### src/rtl/vco_table_ctrl_pkg.sv
// rtl/vco_table_ctrl_pkg.sv - state encoding and default widths shared by vco_table_ctrl and vco
package vco_table_ctrl_pkg;

  localparam int VCO_BIT_WIDTH_DEF          = 16;
  localparam int SIN_COS_ADDR_BIT_WIDTH_DEF = 11;
  localparam int IQ_BIT_WIDTH_DEF           = 8;

  typedef logic [1:0] state_t;

  localparam state_t ST_EMPTY = 2'd0;
  localparam state_t ST_LOAD  = 2'd1;
  localparam state_t ST_RUN   = 2'd2;
  localparam state_t ST_DRAIN = 2'd3;

  // States in which the voltage stream flows and a complete table is resident
  function automatic logic is_stream_state(input state_t s);
    return (s == ST_RUN) || (s == ST_DRAIN);
  endfunction

endpackage

### src/rtl/vco_table_ctrl.sv
// rtl/vco_table_ctrl.sv - loads the vco cos/sin tables from a stream and gates the voltage stream
// until a full table is resident; reloads start only on packet boundaries.
module vco_table_ctrl
  import vco_table_ctrl_pkg::*;
#(
  parameter int VCO_BIT_WIDTH          = VCO_BIT_WIDTH_DEF,
  parameter int SIN_COS_ADDR_BIT_WIDTH = SIN_COS_ADDR_BIT_WIDTH_DEF,
  parameter int IQ_BIT_WIDTH           = IQ_BIT_WIDTH_DEF
) (
  input  logic                              clk,
  input  logic                              rst,
  input  logic                              load_start,
  input  logic signed [IQ_BIT_WIDTH-1:0]    tbl_cos,
  input  logic signed [IQ_BIT_WIDTH-1:0]    tbl_sin,
  input  logic                              tbl_valid,
  output logic                              tbl_ready,
  output logic [SIN_COS_ADDR_BIT_WIDTH-1:0] cos_table_write_address,
  output logic [SIN_COS_ADDR_BIT_WIDTH-1:0] sin_table_write_address,
  output logic signed [IQ_BIT_WIDTH-1:0]    cos_table_write_data,
  output logic signed [IQ_BIT_WIDTH-1:0]    sin_table_write_data,
  input  logic [VCO_BIT_WIDTH-1:0]          in_voltage,
  input  logic                              in_valid,
  input  logic                              in_valid_last,
  output logic                              in_ready,
  output logic [VCO_BIT_WIDTH-1:0]          voltage_signal,
  output logic                              voltage_signal_valid,
  output logic                              voltage_signal_valid_last,
  output logic                              table_loaded,
  output logic                              load_done
);

  localparam logic [SIN_COS_ADDR_BIT_WIDTH-1:0] LAST_ADDR = '1;

  state_t                              state;
  state_t                              state_nxt;
  logic [SIN_COS_ADDR_BIT_WIDTH-1:0]   cnt;
  logic [SIN_COS_ADDR_BIT_WIDTH-1:0]   wr_addr;
  logic                                pkt_active;

  logic tbl_acc;
  logic in_acc;
  logic final_beat;
  logic enter_load;
  logic tbl_ready_nxt;
  logic in_ready_nxt;
  logic table_loaded_nxt;
  logic load_done_nxt;

  assign tbl_acc    = tbl_valid & tbl_ready;
  assign in_acc     = in_valid & in_ready;
  assign final_beat = tbl_acc & (cnt == LAST_ADDR);
  assign enter_load = (state_nxt == ST_LOAD) && (state != ST_LOAD);

  always_ff @(posedge clk or posedge rst) begin
    if (rst) begin
      state <= ST_EMPTY;
    end else begin
      state <= state_nxt;
    end
  end

  always_comb begin
    state_nxt = state;
    case (state)
      ST_EMPTY: begin
        if (load_start) state_nxt = ST_LOAD;
      end
      ST_LOAD: begin
        if (final_beat) state_nxt = ST_RUN;
      end
      ST_RUN: begin
        // A reload may only begin between packets; otherwise finish the open packet first
        if (load_start) begin
          if (in_acc && in_valid_last)       state_nxt = ST_LOAD;
          else if (!pkt_active && !in_acc)   state_nxt = ST_LOAD;
          else                               state_nxt = ST_DRAIN;
        end
      end
      ST_DRAIN: begin
        if (in_acc && in_valid_last) state_nxt = ST_LOAD;
      end
      default: state_nxt = ST_EMPTY;
    endcase
  end

  // Ready flags are registered copies of the next-state decode, so they track state exactly
  always_comb begin
    tbl_ready_nxt    = (state_nxt == ST_LOAD);
    in_ready_nxt     = is_stream_state(state_nxt);
    table_loaded_nxt = is_stream_state(state_nxt);
    load_done_nxt    = (state == ST_LOAD) && final_beat;
  end

  always_ff @(posedge clk or posedge rst) begin
    if (rst) begin
      tbl_ready    <= 1'b0;
      in_ready     <= 1'b0;
      table_loaded <= 1'b0;
      load_done    <= 1'b0;
    end else begin
      tbl_ready    <= tbl_ready_nxt;
      in_ready     <= in_ready_nxt;
      table_loaded <= table_loaded_nxt;
      load_done    <= load_done_nxt;
    end
  end

  always_ff @(posedge clk or posedge rst) begin
    if (rst) begin
      cnt <= '0;
    end else if (enter_load) begin
      cnt <= '0;
    end else if (tbl_acc) begin
      cnt <= cnt + 1'b1;
    end
  end

  // vco write enable is tied high: address and data only ever move together
  always_ff @(posedge clk or posedge rst) begin
    if (rst) begin
      wr_addr              <= '0;
      cos_table_write_data <= '0;
      sin_table_write_data <= '0;
    end else if (tbl_acc) begin
      wr_addr              <= cnt;
      cos_table_write_data <= tbl_cos;
      sin_table_write_data <= tbl_sin;
    end
  end

  assign cos_table_write_address = wr_addr;
  assign sin_table_write_address = wr_addr;

  always_ff @(posedge clk or posedge rst) begin
    if (rst) begin
      voltage_signal            <= '0;
      voltage_signal_valid      <= 1'b0;
      voltage_signal_valid_last <= 1'b0;
      pkt_active                <= 1'b0;
    end else begin
      if (in_acc) begin
        voltage_signal <= in_voltage;
        pkt_active     <= ~in_valid_last;
      end
      voltage_signal_valid      <= in_acc;
      voltage_signal_valid_last <= in_acc & in_valid_last;
    end
  end

endmodule
### config.mk
export PLATFORM = ihp-sg13g2
export DESIGN_NAME = vco_table_ctrl
export DESIGN_NICKNAME = d
export VERILOG_FILES = /design/src/rtl/vco_table_ctrl_pkg.sv /design/src/rtl/vco_table_ctrl.sv
export SDC_FILE = /design/constraint.sdc
export NUM_CORES = 1
export LEC_CHECK = 0
export BUFFER_PORTS_ARGS = -buffer_cell sg13g2_buf_2
export CAP_MARGIN = 10
export CORE_MARGIN = 20
export CORE_UTILIZATION = 49
export DETAILED_ROUTE_END_ITERATION = 12
export GPL_ROUTABILITY_DRIVEN = 0
export PLACE_DENSITY_LB_ADDON = 0.12
export SYNTH_ARGS = -nofsm -noshare
export SYNTH_HDL_FRONTEND = slang
export SYNTH_SLANG_ARGS = --single-unit
### constraint.sdc
create_clock -name clk -period 1.61 [get_ports clk]
set_input_delay 0.0805 -clock clk [delete_from_list [all_inputs] [get_ports clk]]
set_output_delay 0.0805 -clock clk [all_outputs]
set_load 0.01 [all_outputs]
# Word level (Yosys, flattened, before mapping)
# Index checks and enable logic that the tools add are counted.
# Widths: inputs -> output; s select.
# totals
register_bits	62
in_bits	38
out_inout_bits	60
word_cells	44
# op_classes
addsub	1
n_eq_ne	8
mux	9
bitwise_logic	5
n_reduce_logical	9
# op_table
operator	count
$mux 11	2
$mux 2	6
$add 11x1->11 const B	1
$eq 11x11->1 const B	1
$eq 2x2->1 const B	4
$pmux 2 s4	1
$and 1x1->1	4
$eq 2x1->1 const B	2
$logic_and 1x1->1	4
$logic_not 1->1	2
$logic_not 2->1	1
$ne 2x1->1 const B	1
$reduce_bool 2->1	1
$logic_or 1x1->1	1
$not 1->1	1

# Longest topological paths before layout
# Gate-level depths: netlist of the first run.
# depth
depth_word	10
ltp_mapped	5

# Least setup slack after synthesis of the first run
# OpenSTA, ideal clock, no wires.
# synth_path
kind	reg-to-reg
start	reg tbl_ready
end	reg state[1]
setup_time_ns	0.117
arrival_ns	0.774
t_required_ns	1.493
slack_ns	0.719
stages_incl_launch_ff	6
path_buffers	1
period_less_slack_ns	0.891
cell_sequence	dfrbpq_1 > nand4_1 > buf_4 > nor3_2 > and2_2 > or2_2
# synth_via
elab_chain_len	4
# synth_rtl
item	line	source
start: declaration	vco_table_ctrl.sv:16	output logic tbl_ready,
start signal: assignment	vco_table_ctrl.sv:101	tbl_ready <= tbl_ready_nxt;
$and 1x1->1	vco_table_ctrl.sv:49	assign tbl_acc = tbl_valid & tbl_ready;
$and 1x1->1	vco_table_ctrl.sv:51	assign final_beat = tbl_acc & (cnt == LAST_ADDR);
$mux 2	vco_table_ctrl.sv:69	if (final_beat) state_nxt = ST_RUN;
$pmux 2 s4	vco_table_ctrl.sv:64	case (state)
end signal: assignment	vco_table_ctrl.sv:58	state <= state_nxt;
end: declaration	vco_table_ctrl.sv:34	state_t state;
# No other way between the ends.
# A chain may end at the register's enable or synchronous reset.

# Worst setup path in the final report of the first run
# layout_path
start	reg tbl_ready
end	reg cnt[6]
# layout_via
elab_chain_len	7
word_cells_on_any_way	8
# layout_rtl
item	line	source
$and 1x1->1 *	vco_table_ctrl.sv:49	
$and 1x1->1	vco_table_ctrl.sv:51	
$mux 2	vco_table_ctrl.sv:69	
$pmux 2 s4	vco_table_ctrl.sv:64	
$eq 2x1->1	vco_table_ctrl.sv:52	assign enter_load = (state_nxt == ST_LOAD) && (state != ST_LOAD);
$logic_and 1x1->1	vco_table_ctrl.sv:52	
$mux 11 or $reduce_bool 2->1 (tied branches)	n/a	
end signal: assignment	vco_table_ctrl.sv:114	cnt <= cnt + 1'b1;
end: declaration	vco_table_ctrl.sv:36	logic [SIN_COS_ADDR_BIT_WIDTH-1:0] cnt;
# Mark *: on every way between the ends. The rest lies on a longest branch, timed or not.

==> results of run 1 <==
-- routing by layer --
layer / GRT usage / wire (microns) / vias up
Metal3: 0.108 / 4070 / 8
Metal5: 0 / 0 / -
Metal1: - / - / 974
Metal4: 0 / 31 / 0
Metal2: 0.179 / 5220 / 783
-- cells by family after synthesis --
group	share of synthesized area
flops	0.653
compound gates	0.0111
buf+inv	0.0432
mux	0.155
simple gates	0.103
xor+xnor	0.0349
-- power by group through the flow --
| stage | Sequential (uW) | Combinational [uW] | Clock (uW) |
|---|---|---|---|
| after floorplan | 2550 | 289 | 0 |
| after global placement | 2520 | 583 | 0 |
| after detailed placement | 2530 | 588 | 0 |
| after CTS | 2510 | 645 | 1170 |
| after global routing | 2540 | 699 | 1230 |
| final | 2510 | 636 | 1160 |
-- placed cells by master (no fill, tap or decap), types with 2 or more instances in the layout --
cell type	instances
nor2_1	9
buf_8	16
buf_1	16
nor3_1	4
xor2_1	2
nor2_2	10
nand4_1	2
xnor2_1	9
dfrbpq_1	61
dlygate4sd3_1	35
nand2_1	9
o21ai_1	3
inv_1	8
nand3_1	3
mux2_1	39
buf_2	98
nor4_2	3
and2_1	3
-- layout make-up --
type	instances	area [sq um]
Sequential cell	61	2990
Fill cell	358	2360
Timing Repair Buffer	149	1580
Multi-Input combinational cell	103	1390
Clock buffer	17	392
Inverter	5	27.2
Clock inverter	3	16.3
-- stage by stage --
stage                     cell area, sq um  hold WS [ps]
after CTS                             6390          81.2
after global placement                5410           254
after floorplan                       4580           177
after global routing                  6390          97.0
final                                 6390          84.4
after detailed placement              5410           259
-- cells in the mapped netlist --
master and n:
dfrbpq_1 61, mux2_1 39, buf_1 15, nor2_2 10, nand2_1 9, nor2_1 9
xnor2_1 9, inv_1 5, nor3_1 4, and2_1 3, nand3_1 3, nor4_2 3
o21ai_1 3, buf_4 2, nand4_1 2, xor2_1 2, a21oi_1 1, a221oi_1 1
and2_2 1, buf_2 1, buf_8 1, nor2b_1 1, nor3_2 1, or2_1 1
or2_2 1
-- how the worst max path moves through the flow --
stage                     depth (start not counted)  endpoint  slack, ps      start
final                                             5    cnt[6]        420  tbl_ready
after global routing                              5    cnt[6]        330  tbl_ready
after CTS                                         5    cnt[6]        410  tbl_ready
after detailed placement                          5    cnt[6]        420  tbl_ready
after global placement                            5    cnt[6]        460  tbl_ready
after floorplan                                   1    cnt[0]        250        rst
-- flip-flops by register name, summed over array words and instances, names as in the netlist, 2 cells and up --
signal	flops
cos_table_write_data	8
cos_table_write_address	11
state	2
voltage_signal	16
cnt	11
sin_table_write_data	8
==> run_results.csv, run 1 <==
group,metric,value,unit
outcome,status,"finished with violations",
outcome,violations,"fanout limit",
sta,fanout_violations,1,
sta,fin_ws,423,ps
sta,post-route-min-period,1190,ps
power,swShare,0.188,
yosys,synth_warnings,1,
cells_and_area,final_cells,338,
sta,max_slew_margin,0.847,
setup_path,rr_startpoint,"tbl_ready",
cells_and_area,drive_gt1_frac,0.388,
power,finalPower,4310,uW
yosys,syn_area,4580,sq um
grt,grtUsageTotal,0.0697,
route,finalWirelength,9320,microns
cells_and_area,n_antenna_cell,0,
cts,cts_max_path_buffers,2,
setup_path,critPathRequiredTime,1810,ps
die,dieArea,18700,sq um
die,initial_core_util,0.523,
sta,hold_viol_final,0,
placement,dpl_worst_slack,420,ps
route,avgViaCountPerCell,5.22,
placement,dp.cells,283,
power,seqPwrFrac,0.583,
worst_hold_path,hold_path_class,"in -> async",
sta,skew,3.06,ps
cts,path_clk_slew,30,ps
die,die_w,137,microns
cts,tritoncts,"done",
power,p_clk_frac,0.270,
route,first_pass_iters,4,
cts,cts_root_buf,"buf_4",
sta,rsz0062_at_grt,"no",
yosys,synth_top_area_share,0.653,
yosys,synth_area_leaders,"dfrbpq_1 65%, mux2_1 15%, xnor2_1 2.9%",
setup_path,crit_slowest_cell,"nand4_1",
setup_path,critPathBufInv,1,
die,n_tap_cell,0,
setup_path,end_kind,"flip-flop",
cells_and_area,fin_util,0.730,
power,ir_drop,4.72,mV
setup_path,startpoint_type,"flip-flop",
yosys,yosysTopAreaCell,"dfrbpq_1",
cts,cts_hold_buffers,35,
setup_path,cp_data_arrival_time,1390,ps
setup_path,r2r_cells,5,
route,drtIter0Drc,72,
sta,tns,0,ps
cts,post-cts-setup-buffers,0,
cts,cts.sinks,61,
grt,antenna_found_initial,0,
setup_path,worstPathCellList,"nand4_1, buf_1, nor3_1, xnor2_1, nor2_2",
setup_path,rrSetupSlack,420,ps
placement,dpl.hpwl,6810,microns
cells_and_area,syn_to_final_growth,39.6,%
cts,clk_latency,330,ps
cts,cts-htree-levels,4,
grt,grt_pass1_vias,1977,
cts,cts_buffers,17,
power,power_switching,810,uW
cts,post_cts_resized,0,
die,die_y,137,microns
yosys,synth_nets,226,
placement,port_buffers,97,
yosys,synth_cell_type_count,25,
route,antenna_left,0,
setup_path,path_class,"reg -> reg",
sta,fmax,0.842,GHz
sta,drv_slew,0,
grt,grt_pass1_wl,13700,microns
setup_path,cpPeakStageDelay,360,ps
sta,setup-violations-final,0,
job,maxCapViolations,0,
die,ios,98,
grt,grt_max_degree,17,
setup_path,cp_max_fo,5,
yosys,ys_seq_elements,61,
route,vias,1765,
route,wl_per_cell,27.6,microns
die,core,8750,sq um
yosys,yosysSeqAreaShare,0.653,
sta,tightest_slew,383,ps
cells_and_area,nets,375,
die,rows,24,
power,p_int,3500,uW
route,drc_errors,0,
sta,final.period_utilization,0.737,
power,power_frac_comb,0.147,
yosys,netlist_instances,188,
grt,grt_overflow,0,
yosys,syn_avg_cell_area,24.3,sq um
setup_path,regToRegEndpoint,"cnt[6]",
power,p_per_area,675,nW/um^2
setup_path,path_delay_family,"simple AND/OR/NAND/NOR gates",
power,leakagePower,0.207,uW
Note: power is estimated with default switching activity, not from simulation.
==> run 2, diff against run 1 <==
CORE_UTILIZATION = 45   (was 49)
clock period = 1 ns   (was 1.61 ns; I/O delays follow)
==> run 2 against run 1 <==
Effect of this change: the run still ends with fanout limit unresolved; wire length shrank 0.90%; sequential power is 61% higher; critical path depth unchanged; sequential cell count is the same; via count is 2.5% higher; clock skew down 0.93 ps; critical path type unchanged; largest power group unchanged.
==> run_results.csv, run 2 (synthesized netlist as in run 1, its figures left out) <==
group,metric,value,unit
placement,dpl.hpwl,6710,microns
setup_path,r2r_cells,5,
sta,fin_ws,40.3,ps
worst_hold_path,hold_path_depth,4,
worst_hold_path,hold_path_class,"in -> reg",
outcome,status,"finished with violations",
cells_and_area,largest_reg_flops,16,
route,antenna_left,0,
cts,cts-htree-levels,4,
die,die_w,141,microns
power,leakagePower,0.245,uW
cts,cts.sinks,61,
setup_path,rrSetupSlack,40,ps
placement,dp.cells,289,
cts,cts_buffers,17,
sta,tns,0,ps
route,avgViaCountPerCell,5.23,
die,die_y,141,microns
setup_path,setup.worst_path.start,"state[0]",
grt,grt_pass1_wl,13900,microns
setup_path,critPathRequiredTime,1210,ps
sta,hold_viol_final,0,
grt,grt_overflow,0,
sta,tightest_slew,228,ps
cells_and_area,n_antenna_cell,0,
cells_and_area,final_cells,346,
setup_path,crit_slowest_cell,"a221oi_1",
power,ir_drop,10.8,mV
job,maxCapViolations,0,
grt,antenna_found_initial,0,
cells_and_area,nets,383,
setup_path,cp_max_fo,7,
sta,final.period_utilization,0.960,
cts,tritoncts,"done",
grt,grtUsageTotal,0.0652,
setup_path,end_kind,"flip-flop",
cells_and_area,regMostFlops,"voltage_signal",
worst_hold_path,hold_start,"in_valid",
sta,drv_slew,0,
route,wl_per_cell,26.7,microns
route,drtIter0Drc,54,
cells_and_area,syn_to_final_growth,43.0,%
setup_path,cp_data_arrival_time,1170,ps
cells_and_area,final_common_cell,"buf_2",
worst_hold_path,hold_end,"pkt_active",
die,rows,25,
cts,cts_max_path_buffers,2,
outcome,violations,"fanout limit",
cells_and_area,drive_gt1_frac,0.416,
sta,max_slew_margin,0.909,
sta,setup-violations-final,0,
die,dieArea,19800,sq um
power,p_per_area,1070,nW/um^2
cells_and_area,layout_common_cells,"103 x buf_2, 61 x dfrbpq_1, 39 x mux2_1",
setup_path,path_class,"reg -> reg",
grt,grt_max_degree,17,
die,initial_core_util,0.483,
die,n_tap_cell,0,
sta,fmax,1.04,GHz
placement,port_buffers,97,
placement,dpl_worst_slack,15.5,ps
die,core,9480,sq um
sta,post-route-min-period,960,ps
grt,grt_pass1_vias,1945,
cts,path_clk_slew,30,ps
sta,skew,2.13,ps
route,finalWirelength,9230,microns
setup_path,startpoint_type,"flip-flop",
cts,cts_root_buf,"buf_4",
sta,fanout_violations,1,
route,first_pass_iters,4,
route,vias,1810,
route,drc_errors,0,
die,ios,98,
setup_path,cpPeakStageDelay,230,ps
setup_path,rr_startpoint,"state[0]",
cts,clk_latency,330,ps
setup_path,regToRegEndpoint,"cnt[3]",
setup_path,worstPathCellList,"or2_1, a221oi_1, nor2_1, buf_4, nor2_2",
[run 2: changes by cell type in the layout (fill, tap and decap cells not counted), sizes merged]
cell | previous run | this run
buf | 131 | 138
dlygate4sd3 | 35 | 36
[run 2: stage by stage]
stage          hold WS (ps)  power, uW  cell area, sq um   util
2_1_floorplan           147       4570              4580      -
3_3_place_gp            221       5030              5530  0.584
3_5_place_dp            226       5050              5530  0.584
4_1_cts                30.5       7040              6530  0.689
5_1_grt                38.1       7240              6550  0.691
6_report               42.4       6980              6550  0.691
[run 2: worst max-delay path by stage]
stage                to
3_5_place_dp     cnt[3]
2_1_floorplan  state[1]
3_3_place_gp   state[1]
6_report         cnt[3]
5_1_grt          cnt[3]
4_1_cts          cnt[3]
[run 2: per-layer routing]
metal | GRT usage | vias up | wire length (microns)
Metal1 | - | 992 | -
Metal4 | 0 | 0 | 35
Metal2 | 0.179 | 808 | 5400
Metal5 | 0 | - | 0
Metal3 | 0.0930 | 10 | 3790
[run 2: power breakdown]
group | switching, uW | total [uW] | internal (uW)
Clock | 675 | 1890 | 1210
Combinational | 451 | 1050 | 596
Sequential | 179 | 4040 | 3860
[run 2: worst max-delay path: cells and delay by family, from the launching register on]
kind | cells | cell delay, ps
AND/OR/NAND/NOR | 3 | 280
AO/OA/AOI/OAI | 1 | 230
flip-flops | 1 | 200
buffers and inverters | 1 | 120
[run 2: layout make-up]
cell class,instances,area (sq um)
Clock buffer,17,392
Clock inverter,3,16.3
Fill cell,410,2930
Inverter,5,29.0
Multi-Input combinational cell,103,1390
Sequential cell,61,2990
Timing Repair Buffer,157,1730
[run 2: repair_timing]
action / in CTS / in global routing
hold endpoints to repair: 39 / 0
hold buffers: 36 / 0
setup endpoints to repair: 0 / 12
setup buffers: 0 / 1
resized for setup: 0 / 3
==> run 3, diff against run 2 <==
MAX_ROUTING_LAYER = Metal4   (was default)
==> run 3 against run 2 <==
Effect of this change: the flow still finishes with violations (fanout limit); combinational power about the same; sequential cell count is the same; clock power is essentially flat; non-clock buffer count unchanged; worst setup slack worse by 11 ps; maximum frequency is 1.2% lower; critical path depth unchanged; sequential share of layout area is the same; sequential power is essentially flat; register-to-register slack about the same; power hardly changed; design area stayed put; largest cell class unchanged.
==> run_results.csv, run 3 (synthesized netlist as in run 1, its figures left out) <==
group,metric,value,unit
sta,skew,2.04,ps
cts,cts_max_path_buffers,2,
die,ios,98,
grt,grtUsageTotal,0.0913,
cells_and_area,largest_reg_flops,16,
route,antenna_left,0,
power,p_per_area,1070,nW/um^2
sta,final.period_utilization,0.971,
outcome,status,"finished with violations",
sta,fin_ws,28.9,ps
die,core,9480,sq um
route,finalWirelength,9250,microns
cells_and_area,regMostFlops,"voltage_signal",
sta,drv_slew,0,
sta,post-route-min-period,971,ps
setup_path,critPathRequiredTime,1210,ps
die,initial_core_util,0.483,
route,wl_metal3,3810,microns
grt,grt_overflow,0,
grt,grt_pass1_vias,1957,
route,avgViaCountPerCell,5.26,
worst_hold_path,hold_end,"pkt_active",
sta,hold_viol_final,0,
route,first_pass_iters,4,
cts,tritoncts,"done",
setup_path,r2r_cells,5,
cells_and_area,final_common_cell,"buf_2",
setup_path,rr_startpoint,"state[0]",
power,ir_drop,10.8,mV
die,dieArea,19800,sq um
cts,cts-htree-levels,4,
placement,dpl_worst_slack,15.5,ps
grt,antenna_found_initial,0,
cells_and_area,drive_gt1_frac,0.416,
cells_and_area,nets,383,
setup_path,path_class,"reg -> reg",
sta,fmax,1.03,GHz
route,vias,1821,
grt,grt_pass1_wl,13900,microns
sta,setup-violations-final,0,
sta,tightest_slew,228,ps
cts,clk_latency,330,ps
die,die_y,141,microns
die,die_w,141,microns
worst_hold_path,hold_path_class,"in -> reg",
cells_and_area,syn_to_final_growth,43.0,%
route,wl_metal4,69,microns
grt,grt_max_degree,17,
die,rows,25,
setup_path,end_kind,"flip-flop",
route,wl_per_cell,26.7,microns
setup_path,cp_data_arrival_time,1180,ps
sta,hold_slack,41.4,ps
route,metal2Wirelength,5370,microns
cells_and_area,n_antenna_cell,0,
worst_hold_path,hold_path_depth,4,
cts,path_clk_slew,30,ps
sta,fanout_violations,1,
worst_hold_path,hold_start,"in_valid",
cts,cts_buffers,17,
job,maxCapViolations,0,
cts,cts_root_buf,"buf_4",
cells_and_area,fillers,410,
setup_path,cp_max_fo,7,
power,leakagePower,0.245,uW
route,drc_errors,0,
placement,dpl.hpwl,6710,microns
die,n_tap_cell,0,
setup_path,startpoint_type,"flip-flop",
outcome,violations,"fanout limit",
cells_and_area,layout_common_cells,"103 x buf_2, 61 x dfrbpq_1, 39 x mux2_1",
setup_path,rrSetupSlack,30,ps
sta,max_slew_margin,0.909,
setup_path,regToRegEndpoint,"cnt[3]",
route,drtIter0Drc,65,
placement,port_buffers,97,
cells_and_area,fin_util,0.691,
cts,cts.sinks,61,
-- run 3: per-layer routing --
metal / global-route usage / part of all wire / up-vias
Metal3: 0.0921 / 0.41 / 8
Metal4: 0 / 0.0075 / 0
Metal5: - / 0 / -
Metal1: - / - / 995
Metal2: 0.181 / 0.58 / 818
-- run 3: worst max-delay path: stages, from the launching register on --
cell and delay [ps]:
dfrbpq_1 200, or2_1 120, a221oi_1 230, nor2_1 110, buf_4 130, nor2_2 60
-- run 3: repair_timing --
item / 4_1_cts / 5_1_grt
gates resized for setup: 0 / 3
setup endpoints to repair: 0 / 12
hold endpoints to repair: 39 / 0
hold buffers: 36 / 0
setup buffers: 0 / 1
-- run 3: cell type report --
class | count | area, sq um | share of cell area
clock inverters | 3 | 16.3 | 0.00249
clock buffers | 17 | 392 | 0.0599
multi-input cells | 103 | 1390 | 0.213
inverters | 5 | 29.0 | 0.00443
repair buffers | 157 | 1730 | 0.264
flip-flops and latches | 61 | 2990 | 0.456
-- run 3: per-stage QoR --
step	std cells	setup TNS, ps	cell area (sq um)	power (uW)
final	346	0	6550	6970
after global routing	346	-24.8	6550	7240
after CTS	345	0	6530	7040
after detailed placement	289	0	5530	5050
after global placement	289	0	5530	5030
after floorplan	188	0	4580	4570
-- run 3: power by group --
part	switching, uW	internal (uW)
Clock	672	1210
Sequential	178	3860
Combinational	452	596
-- run 3: how the worst max path moves through the flow --
stage          cells past startpoint        to  slack (ps)      start
2_1_floorplan                      5  state[1]         110  tbl_ready
3_3_place_gp                       5  state[1]          80  tbl_ready
3_5_place_dp                       5    cnt[3]          20   state[0]
4_1_cts                            5    cnt[3]           8   state[0]
5_1_grt                            5    cnt[3]         -10   state[0]
6_report                           5    cnt[3]          30   state[0]
